**src/rtl/sm3_pkg.sv**
```systemverilog
// sm3_pkg: shared SM3 round constants, controller state encoding and rotate helper
package sm3_pkg;
  localparam logic [31:0] T0 = 32'h79CC4519;
  localparam logic [31:0] T1 = 32'h7A879D8A;
  localparam logic [31:0] T1_ROT16 = 32'h9D8A7A87;
  localparam int ROUNDS = 64;
  typedef enum logic [2:0] {IDLE, LOAD, ROUND, FINAL, DONE} state_t;
  function automatic logic [31:0] rotl1(input logic [31:0] x);
    return {x[30:0], x[31]};
  endfunction
endpackage

```
**src/rtl/sm3_tj_gen.sv**
```systemverilog
// sm3_tj_gen: rotating Tj register producing Tj<<<(j mod 32) one round at a time
module sm3_tj_gen
  import sm3_pkg::*;
(
  input  logic        clk,
  input  logic        rst_n,
  input  logic        load,
  input  logic        step,
  input  logic        j_is_15,
  output logic [31:0] tj
);
  // T1<<<16 is reloaded entering j=16 so the rotation continues with the second constant
  always_ff @(posedge clk or negedge rst_n) begin
    if (!rst_n) tj <= '0;
    else if (load) tj <= T0;
    else if (step) tj <= j_is_15 ? T1_ROT16 : rotl1(tj);
  end
endmodule

```
**src/rtl/sm3_round_ctrl.sv**
```systemverilog
// sm3_round_ctrl: sequences load, 64 compression rounds and the final chaining xor of one SM3 block
module sm3_round_ctrl
  import sm3_pkg::*;
(
  input  logic        clk,
  input  logic        rst_n,
  input  logic        start,
  input  logic        first,
  input  logic        flush,
  output logic        ready,
  output logic        busy,
  output logic        load_en,
  output logic        iv_sel,
  output logic        round_en,
  output logic [5:0]  round_idx,
  output logic        sel_gg,
  output logic [31:0] tj_shift_j,
  output logic        final_en,
  output logic        done
);
  state_t st, nxt;
  logic [5:0] j_q;
  logic first_q;
  logic [31:0] tj;
  logic in_round;
  assign in_round = st == ROUND;
  // state register
  always_ff @(posedge clk or negedge rst_n) begin
    if (!rst_n) st <= IDLE;
    else st <= nxt;
  end
  // round counter runs only inside ROUND and drops back to 0 after round 63 or on flush
  always_ff @(posedge clk or negedge rst_n) begin
    if (!rst_n) j_q <= '0;
    else j_q <= (in_round && !flush && j_q != 6'(ROUNDS - 1)) ? j_q + 6'd1 : 6'd0;
  end
  // remember whether the accepted block starts a message, for iv_sel during LOAD
  always_ff @(posedge clk or negedge rst_n) begin
    if (!rst_n) first_q <= 1'b0;
    else if (st == IDLE && start && !flush) first_q <= first;
  end
  sm3_tj_gen u_tj (
    .clk     (clk),
    .rst_n   (rst_n),
    .load    (st == LOAD),
    .step    (in_round),
    .j_is_15 (j_q == 6'd15),
    .tj      (tj)
  );
  // next state and decoded outputs; flush overrides every transition
  always_comb begin
    nxt = st;
    case (st)
      IDLE:    nxt = start ? LOAD : IDLE;
      LOAD:    nxt = ROUND;
      ROUND:   nxt = (j_q == 6'(ROUNDS - 1)) ? FINAL : ROUND;
      FINAL:   nxt = DONE;
      DONE:    nxt = IDLE;
      default: nxt = IDLE;
    endcase
    if (flush) nxt = IDLE;
    ready = st == IDLE;
    busy = st != IDLE;
    load_en = st == LOAD;
    iv_sel = (st == LOAD) && first_q;
    round_en = in_round;
    round_idx = j_q;
    sel_gg = in_round && j_q >= 6'd16;
    tj_shift_j = in_round ? tj : '0;
    final_en = st == FINAL;
    done = st == DONE;
  end
endmodule
```
**config.mk**
```make
export PLATFORM = ihp-sg13g2
export DESIGN_NAME = sm3_round_ctrl
export DESIGN_NICKNAME = d
export VERILOG_FILES = /design/src/rtl/sm3_pkg.sv /design/src/rtl/sm3_tj_gen.sv /design/src/rtl/sm3_round_ctrl.sv
export SDC_FILE = /design/constraint.sdc
export NUM_CORES = 1
export LEC_CHECK = 0
export BUFFER_PORTS_ARGS = -buffer_cell sg13g2_buf_2
export CORE_MARGIN = 17
export CORE_UTILIZATION = 48
export DETAILED_ROUTE_END_ITERATION = 8
export GPL_TIMING_DRIVEN = 0
export PLACE_DENSITY = 0.73
export SETUP_SLACK_MARGIN = 0.3
export SYNTH_ARGS = -nofsm -noshare
export SYNTH_HDL_FRONTEND = slang
export SYNTH_SLANG_ARGS = --single-unit
```
**constraint.sdc**
```tcl
create_clock -name clk -period 1.9 [get_ports clk]
set_clock_uncertainty 0.15 [all_clocks]
set_input_delay 0.38 -clock clk [delete_from_list [all_inputs] [get_ports clk]]
set_output_delay 0.38 -clock clk [all_outputs]
set_load 0.01 [all_outputs]
```
Word level (Yosys, flattened, before mapping):

Cells that the tools add are included.

* output and inout port bits: 46
* input port bits: 5
* register bits: 42

* multiplexer cells: 9
* eq/ne operators: 7
* add/subtract/negate cells: 1
* reductions and logical operators: 10
* magnitude comparators: 1

Operator list (count)
* 32-bit 2-to-1 mux: 4
* 3-bit case mux with 4 select lines: 1
* 6-bit by 1-bit adder with 6-bit output (second input constant): 1
* 3-bit by 2-bit equality test with 1-bit output (second input constant): 2
* 6-bit by 4-bit equality test with 1-bit output (second input constant): 1
* 6-bit equality test (second input constant): 1
* 6-bit by 5-bit greater-or-equal comparator with 1-bit output (second input constant): 1
* 1-bit logical AND: 6
* 6-bit 2-to-1 mux: 1
* 6-bit inequality test (second input constant): 1
* 3-bit by 1-bit equality test with 1-bit output (second input constant): 1
* 3-bit equality test (second input constant): 1
* 3-bit logical NOT: 1
* 3-bit 2-to-1 mux: 1
* 3-bit nonzero test: 1
* 1-bit 2-to-1 mux: 2
* 2-bit nonzero test: 1
* 1-bit logical NOT: 1

Depth between registers and ports, before layout:

Gate-level depths: netlist (run 1).

* depth in word-level cells: 4
* gate-level depth with buffers: 6
* depth with buffers taken out: 5

Hierarchy:

A second synthesis (run 1) with hierarchy kept.

* cells, all modules: 229
* area, all modules: 4135.0 um2

Modules (own cells, without submodules)
* sm3_tj_gen: cells an instance 143, area an instance 2901.2 um2, seq. area each 1567.6 um2, times used 1
* sm3_round_ctrl: cells an instance 86, area an instance 1233.8 um2, seq. area each 489.9 um2, times used 1

Worst setup path before layout (run 1):

OpenSTA, ideal clock, no wires.

* kind: register to output
* start point: register st[0]
* end point: output tj_shift_j[10]
* path slack: 0.608 ns
* stages on the path, launching flop included: 7
* buffers on the path: 2
* arrival: 0.762 ns
* cells stage by stage: dfrbpq_1 nor2_1 nand2_2 inv_2 buf_8 buf_2 and2_1

* word-level cells in the longest chain between the ends: 2

RTL lines
* from (decl): line sm3_round_ctrl.sv:21 `state_t st, nxt;`
* from (signal assigned): line sm3_round_ctrl.sv:30 `else st <= nxt;`
* 3-bit by 2-bit equality test with 1-bit output: line sm3_round_ctrl.sv:26 `assign in_round = st == ROUND;`
* 32-bit 2-to-1 mux: line sm3_round_ctrl.sv:69 `tj_shift_j = in_round ? tj : '0;`
* to (decl): line sm3_round_ctrl.sv:17 `output logic [31:0] tj_shift_j,`

No other way between the ends.

Worst setup path after layout (run 1):

* start point: register st[0]
* end point: register u_tj.tj[29]

* word-level cells in the longest chain between the ends: 2
* elaborated cells on any way between the ends: 4
* those cells by class: 2 x eq/ne; 1 x mux; 1 x reduce/logical

RTL lines
* 3-bit by 1-bit equality test with 1-bit output / 3-bit by 2-bit equality test with 1-bit output (equally long branches): line sm3_round_ctrl.sv:45, sm3_round_ctrl.sv:26
* 32-bit 2-to-1 mux / 2-bit nonzero test (equally long branches)
* to (signal assigned): line sm3_tj_gen.sv:16 `else if (step) tj <= j_is_15 ? T1_ROT16 : rotl1(tj);`
* to (decl): line sm3_tj_gen.sv:10 `output logic [31:0] tj`

Several ways; a longest one is shown, not always the timed one.
A chain may end at the register's enable or synchronous reset.

==> results.json, run 1 <==
{
  "vias": 1874,
  "hold_viol": 0,
  "pre_cts_slack_ps": -32.0,
  "worstSetupEndpointType": "flop",
  "antenna_found_initial": 0,
  "hold_path_class": "flop to flop",
  "via_per_inst": 5.80,
  "nets": 324,
  "wl_per_cell_um": 26.6,
  "finalCriticalPeriod_ps": 1830,
  "syn_inst": 213,
  "cp_common_cell": "buf_1",
  "die_width_um": 121,
  "setup_slack_ps": 70.4,
  "clockBufferDepth": 2,
  "ys_ff_latch": 42,
  "max_stage_delay_ps": 200,
  "cts_tree": "done",
  "syn_area_per_cell_um2": 17.0,
  "criticalPathCategory": "flop to flop",
  "synth-simple-area-share_pct": 23.8,
  "die_area_um2": 14600,
  "synth_xor_xnor_area_share_pct": 2.41,
  "startpoint_type": "flop",
  "yosysSeqAreaShare_pct": 56.9,
  "drive_gt1_share_pct": 29.7,
  "leakage_nw": 184,
  "power_density_nw_per_um2": 497,
  "grt_max_degree": 9,
  "initial_utilization_pct": 50.3,
  "rrSetupSlack_ps": 70,
  "grt_pass1_vias": 1971,
  "ant_nets": 0,
  "dp_cells": 282,
  "cts_buffers": 9,
  "worstMarginPinSlew_ps": 248,
  "endpoint": "u_tj.tj[29]",
  "drc": 0,
  "clk_pin_slew_ps": 50,
  "insertion_delay_ps": 230,
  "area_growth_syn_to_layout_pct": 35.1,
  "slew_headroom_pct": 90.1,
  "cp.arrival_ps": 1790,
  "r2r-end": "u_tj.tj[29]",
  "yosysWarnings": 1,
  "holdBufCountCts": 0,
  "drv_fanout": 0,
  "grtUsageTotal_pct": 8.29,
  "syn_area_um2": 3620,
  "synth_top_area_cell": "dfrbpq_1",
  "reg2reg_from": "st[0]",
  "num_antenna_cells": 0,
  "period_share_pct": 96.3,
  "crit_required_ps": 1860,
  "status": "finished, final reports clean",
  "slew_viol_final": 0,
  "dp_hpwl_um": 5770,
  "yosys-mux-area-fraction_pct": 0.502,
  "io_buffers": 50,
  "rsz0062_at_grt": "true",
  "layoutNonFillerInstCount": 323,
  "die_height_um": 121,
  "drt_first_iter_violations": 100,
  "cts_sinks": 42,
  "std_cell_rows": 22,
  "synth_comb_area_leader": "simple AND/OR/NAND/NOR gates",
  "cp_max_fo": 3,
  "synth_top_cell_area_share_pct": 56.9,
  "synth_nets": 218,
  "crit_start": "st[0]",
  "drt_pass1_iterations": 4,
  "synth_compound_area_share_pct": 9.68,
  "ir_drop_mv": 3.85,
  "root_buffer": "buf_4",
  "wirelength_um": 8610,
  "htree_levels": 3,
  "core-area_um2": 7190,
  "final-setup-viol-count": 0,
  "slowest_stage": "dfrbpq_2",
  "synth_cell_types": 25,
  "synthTopCellsByArea": "dfrbpq_1 57%, and2_1 6.5%, nand2_1 5.8%, o21ai_1 4.5%, nor2_1 4.4%",
  "maxCapViolCount": 0,
  "path_cells": "nor2_2 -> nand2_2 -> buf_2 -> buf_2 -> buf_1 -> buf_1 -> buf_1 -> buf_1 -> buf_1 -> buf_1 -> buf_1 -> buf_1 -> buf_1 -> buf_1 -> buf_1 -> buf_2 -> buf_1 -> buf_1 -> buf_2 -> o21ai_1 -> nand2_1",
  "grt_pass1_wl_um": 13100,
  "io_pins": 51,
  "nWellTaps": 0,
  "overflow": 0,
  "routabilityCongestion": 0.486,
  "fmax_mhz": 547,
  "reg2reg_depth": 21
}
[final cells by class]
type                    count  area [µm²]
clock inverters             6        32.7
repair buffers             95         960
plain buffers              12         267
clock buffers               9         131
inverters                  15        94.3
fillers                   342        2300
flip-flops and latches     42        2060
multi-input cells         144        1340
[critical path, delay by kind of cell, from the launching register on]
kind	cells	cell delay, ps
and+or+nand+nor	3	180
DFF	1	200
AOI/OAI and AO/OA	1	40
buffers and inverters	17	1160
[flip-flops by register name, indices dropped and copies added, names as in the netlist]
register and flops:
round_idx 6, first_q 1, st 3, u_tj.tj 32
[cell usage after synthesis]
master and count:
nor2b_1 3, and4_1 1, inv_2 1, nor2_1 22
buf_1 5, a21oi_1 1, inv_1 14, xor2_1 4
buf_2 3, nor2_2 1, mux2_1 1, nand3_1 10
a22oi_1 7, and2_1 26, nand2_2 2, nand2_1 29
and2_2 1, buf_8 4, nand3b_1 2, a21o_1 8
o21ai_1 18, nor3_1 5, dfrbpq_1 42, nand2b_1 1
xnor2_1 2
[where the power goes]
part | internal, mW | total [mW] | switching [mW]
sequential | 1.49 | 1.59 | 0.0983
clock | 0.184 | 0.391 | 0.207
combinational | 0.220 | 0.447 | 0.228
[layout by cell type (no fill, tap or decap), types with 5 or more instances in the layout]
| master | synthesis | routed |
|---|---|---|
| nand3_1 | 10 | 10 |
| buf_4 | 0 | 14 |
| a21o_1 | 8 | 8 |
| and2_1 | 26 | 26 |
| nand2_1 | 29 | 29 |
| dfrbpq_1 | 42 | 39 |
| o21ai_1 | 18 | 18 |
| nor3_1 | 5 | 5 |
| buf_1 | 5 | 34 |
| a22oi_1 | 7 | 7 |
| nor2_2 | 1 | 7 |
| buf_2 | 3 | 54 |
| nor2_1 | 22 | 16 |
| buf_8 | 4 | 10 |
| inv_1 | 14 | 20 |
[how the worst min path moves through the flow]
stage,start,to,slack (ps),depth (start not counted)
global route,u_tj.tj[31],u_tj.tj[31],150,2
global placement,u_tj.tj[13],u_tj.tj[13],120,2
floorplan,u_tj.tj[13],u_tj.tj[13],110,2
CTS,u_tj.tj[13],u_tj.tj[13],140,2
detailed placement,u_tj.tj[13],u_tj.tj[13],130,2
finish,u_tj.tj[13],u_tj.tj[13],130,2
[routing by layer]
layer,vias up,GRT usage (%),wire length (µm)
Metal2,866,20.8,4280
Metal4,2,0.649,566
Metal5,-,0,9
Metal3,64,12.7,3750
Metal1,942,-,-
[cells by family (layout without fill, tap and decap cells)]
logic type      after synthesis  count (layout)
xor+xnor                      6               6
mux                           1               1
compound gates               34              34
simple gates                103             103
buf+inv                      27             137
flops                        42              42
[stage by stage]
stage | power [mW] | utilization, % | instance area (µm²) | setup TNS (ps) | hold WS [ps]
final | 2.43 | 68.0 | 4890 | 0 | 131
after global routing | 2.53 | 68.0 | 4890 | -10.9 | 152
after CTS | 2.40 | 66.7 | 4790 | 0 | 137
after detailed placement | 1.95 | 58.6 | 4210 | -230 | 125
after global placement | 1.92 | 56.6 | 4070 | 0 | 121
after floorplan | 1.79 | - | 3620 | 0 | 111
[repair_timing]
action / in CTS / in global routing
setup endpoints to repair: 35 / 34
setup buffers: 25 / 1
endpoints found under the hold margin: 0 / 0
pin swaps: 2 / 2
resized for setup: 36 / 17
No activity file was read; power rests on OpenSTA's default activity.
==> run 2, diff against run 1 <==
--- a/config.mk
+++ b/config.mk
@@ -5,12 +5,12 @@
 export SDC_FILE = /design/constraint.sdc
 export NUM_CORES = 1
 export LEC_CHECK = 0
-export BUFFER_PORTS_ARGS = -buffer_cell sg13g2_buf_2
 export CORE_MARGIN = 17
 export CORE_UTILIZATION = 48
 export DETAILED_ROUTE_END_ITERATION = 8
+export DONT_BUFFER_PORTS = 1
 export GPL_TIMING_DRIVEN = 0
-export PLACE_DENSITY = 0.73
+export PLACE_DENSITY = 0.65
 export SETUP_SLACK_MARGIN = 0.3
 export SYNTH_ARGS = -nofsm -noshare
 export SYNTH_HDL_FRONTEND = slang
==> results.json, run 2 (synthesis results as in run 1) <==
{
  "nets": 266,
  "p_switching_uw": 493,
  "largest_register_ffs": 32,
  "wl_metal3_um": 3280,
  "drt-metal2-wl_um": 3890,
  "layoutNonFillerInstCount": 265,
  "ir_drop_mv": 3.37,
  "wl_per_cell_um": 28.8,
  "htree_levels": 3,
  "rsz0062_at_grt": "true",
  "final_area_um2": 4370,
  "highest_layer": "Metal4",
  "ant_nets": 0,
  "hold_path_class": "input pin to flop",
  "grt_pass1_wl_um": 11900,
  "leakage_nw": 205,
  "core-area_um2": 7190,
  "num_antenna_cells": 0,
  "cts_sinks": 42,
  "pre_cts_slack_ps": 10.2,
  "power_density_nw_per_um2": 538,
  "p_int_mw": 1.86,
  "place_area_um2": 3710,
  "setup_slack_ps": 63.7,
  "worstMarginPinSlew_ps": 279,
  "antenna_found_initial": 0,
  "drc": 0,
  "startpoint_type": "flop",
  "final-setup-viol-count": 0,
  "clk_pin_slew_ps": 40,
  "drv_fanout": 0,
  "via_per_inst": 6.39,
  "die_width_um": 121,
  "drt_first_iter_violations": 69,
  "cp_max_fo": 4,
  "period_share_pct": 96.6,
  "hold_viol": 0,
  "regMostFlops": "u_tj.tj",
  "maxCapViolCount": 0,
  "criticalPathCategory": "flop to flop",
  "status": "finished, final reports clean",
  "cts_buffers": 9,
  "slew_viol_final": 0,
  "routabilityCongestion": 0.481,
  "grt_max_degree": 43,
  "area_growth_syn_to_layout_pct": 20.9,
  "drive_gt1_share_pct": 26.0,
  "worstSetupEndpointType": "flop",
  "insertion_delay_ps": 220,
  "drt_pass1_iterations": 4,
  "grt_pass1_vias": 1692,
  "overflow": 0,
  "die_area_um2": 14600,
  "holdBufCountCts": 0,
  "cts_tree": "done",
  "io_buffers": 0,
  "dp_hpwl_um": 5360,
  "clockBufferDepth": 2,
  "pwr-share-comb_pct": 16.2,
  "root_buffer": "buf_4",
  "initial_utilization_pct": 50.3,
  "cp.arrival_ps": 1790,
  "wirelength_um": 7630,
  "dr_wl_metal4_um": 466,
  "sequentialPowerShare_pct": 67.6,
  "sw_frac_of_total_pct": 21.0,
  "crit_required_ps": 1860,
  "grtUsageTotal_pct": 7.58,
  "vias": 1693,
  "clkPwrFrac_pct": 16.2,
  "slew_headroom_pct": 88.9,
  "io_pins": 51,
  "layout_commonest_cell": "dfrbpq_1",
  "std_cell_rows": 22,
  "die_height_um": 121,
  "nWellTaps": 0,
  "dp_cells": 226,
  "finalCriticalPeriod_ps": 1840,
  "layout_common_cells": "39 x dfrbpq_1, 29 x nand2_1, 29 x buf_1, 20 x inv_1, 19 x and2_2",
  "fmax_mhz": 545
}
-- run 2: per-layer routing --
metal,vias to the layer above,GRT usage (%)
Metal5,-,0
Metal4,0,0.195
Metal3,67,11.4
Metal2,801,19.8
Metal1,825,-
-- run 2: timing repair --
item                       in CTS  in global routing
setup buffers                  23                  1
setup endpoints to repair      34                 31
resized for setup              42                 28
pin swaps                       2                  2
-- run 2: worst paths after layout --
| check | startpoint | cells after the start | endpoint | slack, ps |
|---|---|---|---|---|
| setup reg to reg | st[2] | 20 | u_tj.tj[15] | 60 |
| setup / recovery | st[2] | 20 | u_tj.tj[15] | 60 |
| hold reg to reg | u_tj.tj[13] | 2 | u_tj.tj[13] | 130 |
| min in group asynchronous | rst_n | 0 | u_tj.tj[10] | 100 |
| hold / removal | flush | 1 | st[2] | 60 |
| max in group asynchronous | rst_n | 0 | round_idx[3] | 1460 |
-- run 2: power groups by stage --
| stage | combinational, mW | sequential (mW) | clock (mW) |
|---|---|---|---|
| 6_report | 0.382 | 1.59 | 0.382 |
| 5_1_grt | 0.429 | 1.61 | 0.430 |
| 4_1_cts | 0.360 | 1.59 | 0.393 |
| 3_5_place_dp | 0.293 | 1.60 | 0 |
| 3_3_place_gp | 0.267 | 1.60 | 0 |
| 2_1_floorplan | 0.220 | 1.57 | 0 |
-- run 2: metrics by stage --
| step | setup TNS, ps | power [mW] | hold slack, ps | utilization, % |
|---|---|---|---|---|
| 6_report | 0 | 2.35 | 55.7 | 60.8 |
| 5_1_grt | -16.9 | 2.47 | 25.0 | 60.8 |
| 4_1_cts | 0 | 2.34 | 42.1 | 59.5 |
| 3_5_place_dp | 0 | 1.89 | 123 | 51.6 |
| 3_3_place_gp | 0 | 1.86 | 122 | 50.3 |
| 2_1_floorplan | 0 | 1.79 | 111 | - |
-- run 2: layout make-up --
| type | instances | area [µm²] |
|---|---|---|
| plain buffers | 12 | 200 |
| clock inverters | 6 | 32.7 |
| fillers | 385 | 2810 |
| flip-flops and latches | 42 | 2060 |
| repair buffers | 37 | 446 |
| multi-input cells | 144 | 1400 |
| inverters | 15 | 94.3 |
| clock buffers | 9 | 131 |
-- run 2: critical path, stage by stage (launching register included) --
cell	delay, ps
dfrbpq_2	200
nor2_2	60
nand2_2	60
buf_1	70
buf_1	60
buf_1	70
buf_1	70
buf_1	70
buf_1	60
buf_1	70
buf_1	60
buf_1	70
buf_2	80
buf_1	70
buf_1	70
buf_1	60
buf_1	70
buf_1	70
buf_2	80
nor3_2	60
a21o_1	80
==> run 3, diff against run 2 <==
==> constraint.sdc (replaced) <==
create_clock -name clk -period 1.9 [get_ports clk]
set_clock_uncertainty 0.15 [all_clocks]
set_input_delay 0.38 -clock clk [delete_from_list [all_inputs] [get_ports clk]]
set_output_delay 0.38 -clock clk [all_outputs]
set_load 0.005 [all_outputs]
==> results.json, run 3 (synthesis results as in run 1) <==
{
  "ant_nets": 0,
  "grt_pass1_vias": 1711,
  "clk_pin_slew_ps": 40,
  "r2r-end": "u_tj.tj[15]",
  "hold_path_class": "input pin to flop",
  "io_pins": 51,
  "drt-metal2-wl_um": 4110,
  "cp_common_cell": "buf_1",
  "cts_buffers": 9,
  "hp-start": "flush",
  "routabilityCongestion": 0.481,
  "pre_cts_slack_ps": 26.0,
  "regMostFlops": "u_tj.tj",
  "cp_max_fo": 2,
  "final-setup-viol-count": 0,
  "startpoint_type": "flop",
  "hold-path-endpoint": "st[2]",
  "path_cells": "nor2_2 -> nand2_2 -> buf_1 -> buf_1 -> buf_1 -> buf_1 -> buf_1 -> buf_1 -> buf_1 -> buf_1 -> buf_1 -> buf_1 -> buf_1 -> buf_1 -> buf_1 -> buf_1 -> buf_1 -> buf_2 -> nor3_2 -> a21o_1",
  "std_cell_rows": 22,
  "nets": 269,
  "finalCriticalPeriod_ps": 1830,
  "sw_frac_of_total_pct": 20.7,
  "wl_metal3_um": 3260,
  "wirelength_um": 7620,
  "dr_wl_metal4_um": 244,
  "ir_drop_mv": 5.06,
  "final_area_um2": 4350,
  "fmax_mhz": 545,
  "layout_commonest_cell": "dfrbpq_1",
  "largest_register_ffs": 32,
  "slew_headroom_pct": 91.2,
  "grt_pass1_wl_um": 11900,
  "dp_hpwl_um": 5360,
  "num_antenna_cells": 0,
  "drive_gt1_share_pct": 18.3,
  "drt_pass1_iterations": 4,
  "layoutNonFillerInstCount": 268,
  "nWellTaps": 0,
  "crit_buf_inv": 16,
  "p_switching_uw": 485,
  "whs_path_depth": 1,
  "die_width_um": 121,
  "antenna_found_initial": 0,
  "place_area_um2": 3710,
  "overflow": 0,
  "die_height_um": 121,
  "slowest_stage": "dfrbpq_2",
  "max_stage_delay_ps": 190,
  "power_density_nw_per_um2": 539,
  "criticalPathCategory": "flop to flop",
  "core-area_um2": 7190,
  "pwr-share-comb_pct": 15.6,
  "drv_fanout": 0,
  "dp_cells": 226,
  "area_growth_syn_to_layout_pct": 20.2,
  "initial_utilization_pct": 50.3,
  "insertion_delay_ps": 230,
  "clkPwrFrac_pct": 16.5,
  "p_total_mw": 2.34,
  "drc": 0,
  "cts_tree": "done",
  "cp.arrival_ps": 1790,
  "die_area_um2": 14600,
  "via_per_inst": 6.25,
  "grtUsageTotal_pct": 7.55,
  "vias": 1676,
  "clockBufferDepth": 2,
  "maxCapViolCount": 0,
  "leakage_nw": 207,
  "htree_levels": 3,
  "reg2reg_depth": 20,
  "rrSetupSlack_ps": 70,
  "setup_slack_ps": 66.6,
  "cts_sinks": 42,
  "setup_tns_ps": 0,
  "whs_ps": 52.5,
  "p_int_mw": 1.86,
  "status": "finished, final reports clean",
  "wl_per_cell_um": 28.4,
  "hold_viol": 0,
  "worstSetupEndpointType": "flop",
  "slew_viol_final": 0,
  "root_buffer": "buf_4",
  "worstMarginPinSlew_ps": 222,
  "period_share_pct": 96.5,
  "grt_max_degree": 43,
  "rsz0062_at_grt": "true",
  "cp_top_family": "buffers and inverters",
  "io_buffers": 0,
  "final_util_pct": 60.5,
  "layout_common_cells": "39 x dfrbpq_1, 34 x buf_1, 29 x nand2_1, 25 x and2_1, 20 x inv_1",
  "crit_required_ps": 1860,
  "sequentialPowerShare_pct": 67.9,
  "reg2reg_from": "st[2]",
  "drt_first_iter_violations": 103
}
[run 3: cell types whose count changed in the layout (fill, tap and decap cells not counted), sizes merged]
| cell | change |
|---|---|
| buf | +3 |
[run 3: power groups by stage]
stage / Sequential [mW] / Clock [mW] / Combinational [mW]
final: 1.59 / 0.386 / 0.366
after floorplan: 1.57 / 0 / 0.209
after CTS: 1.59 / 0.393 / 0.330
after detailed placement: 1.60 / 0 / 0.282
after global placement: 1.60 / 0 / 0.256
after global routing: 1.61 / 0.432 / 0.413
[run 3: final cells by class]
class	count	area, µm²
flip-flops and latches	42	2060
inverters	15	87.1
fillers	377	2840
multi-input cells	144	1370
clock inverters	6	32.7
plain buffers	12	205
clock buffers	9	131
repair buffers	40	457
[run 3: how the worst max path moves through the flow]
stage / cells past startpoint / slack [ps] / startpoint / to
2_1_floorplan: 6 / 620 / st[0] / tj_shift_j[10]
3_3_place_gp: 6 / 470 / st[0] / tj_shift_j[5]
3_5_place_dp: 9 / 30 / st[0] / tj_shift_j[5]
4_1_cts: 20 / 230 / st[2] / u_tj.tj[15]
5_1_grt: 20 / -8 / st[2] / u_tj.tj[15]
6_report: 20 / 70 / st[2] / u_tj.tj[15]
[run 3: timing repair]
item	CTS	global route
setup endpoints to repair	34	31
pin swaps	3	0
resized for setup	27	22
setup buffers	23	4
hold buffers	0	0
cloned	0	0
[run 3: metal layers]
layer	global-route usage (%)	vias to the layer above	part of all wire, %
Metal5	0	-	0
Metal4	0.195	0	3.2
Metal3	11.3	42	43
Metal2	19.7	808	54
Metal1	-	826	-
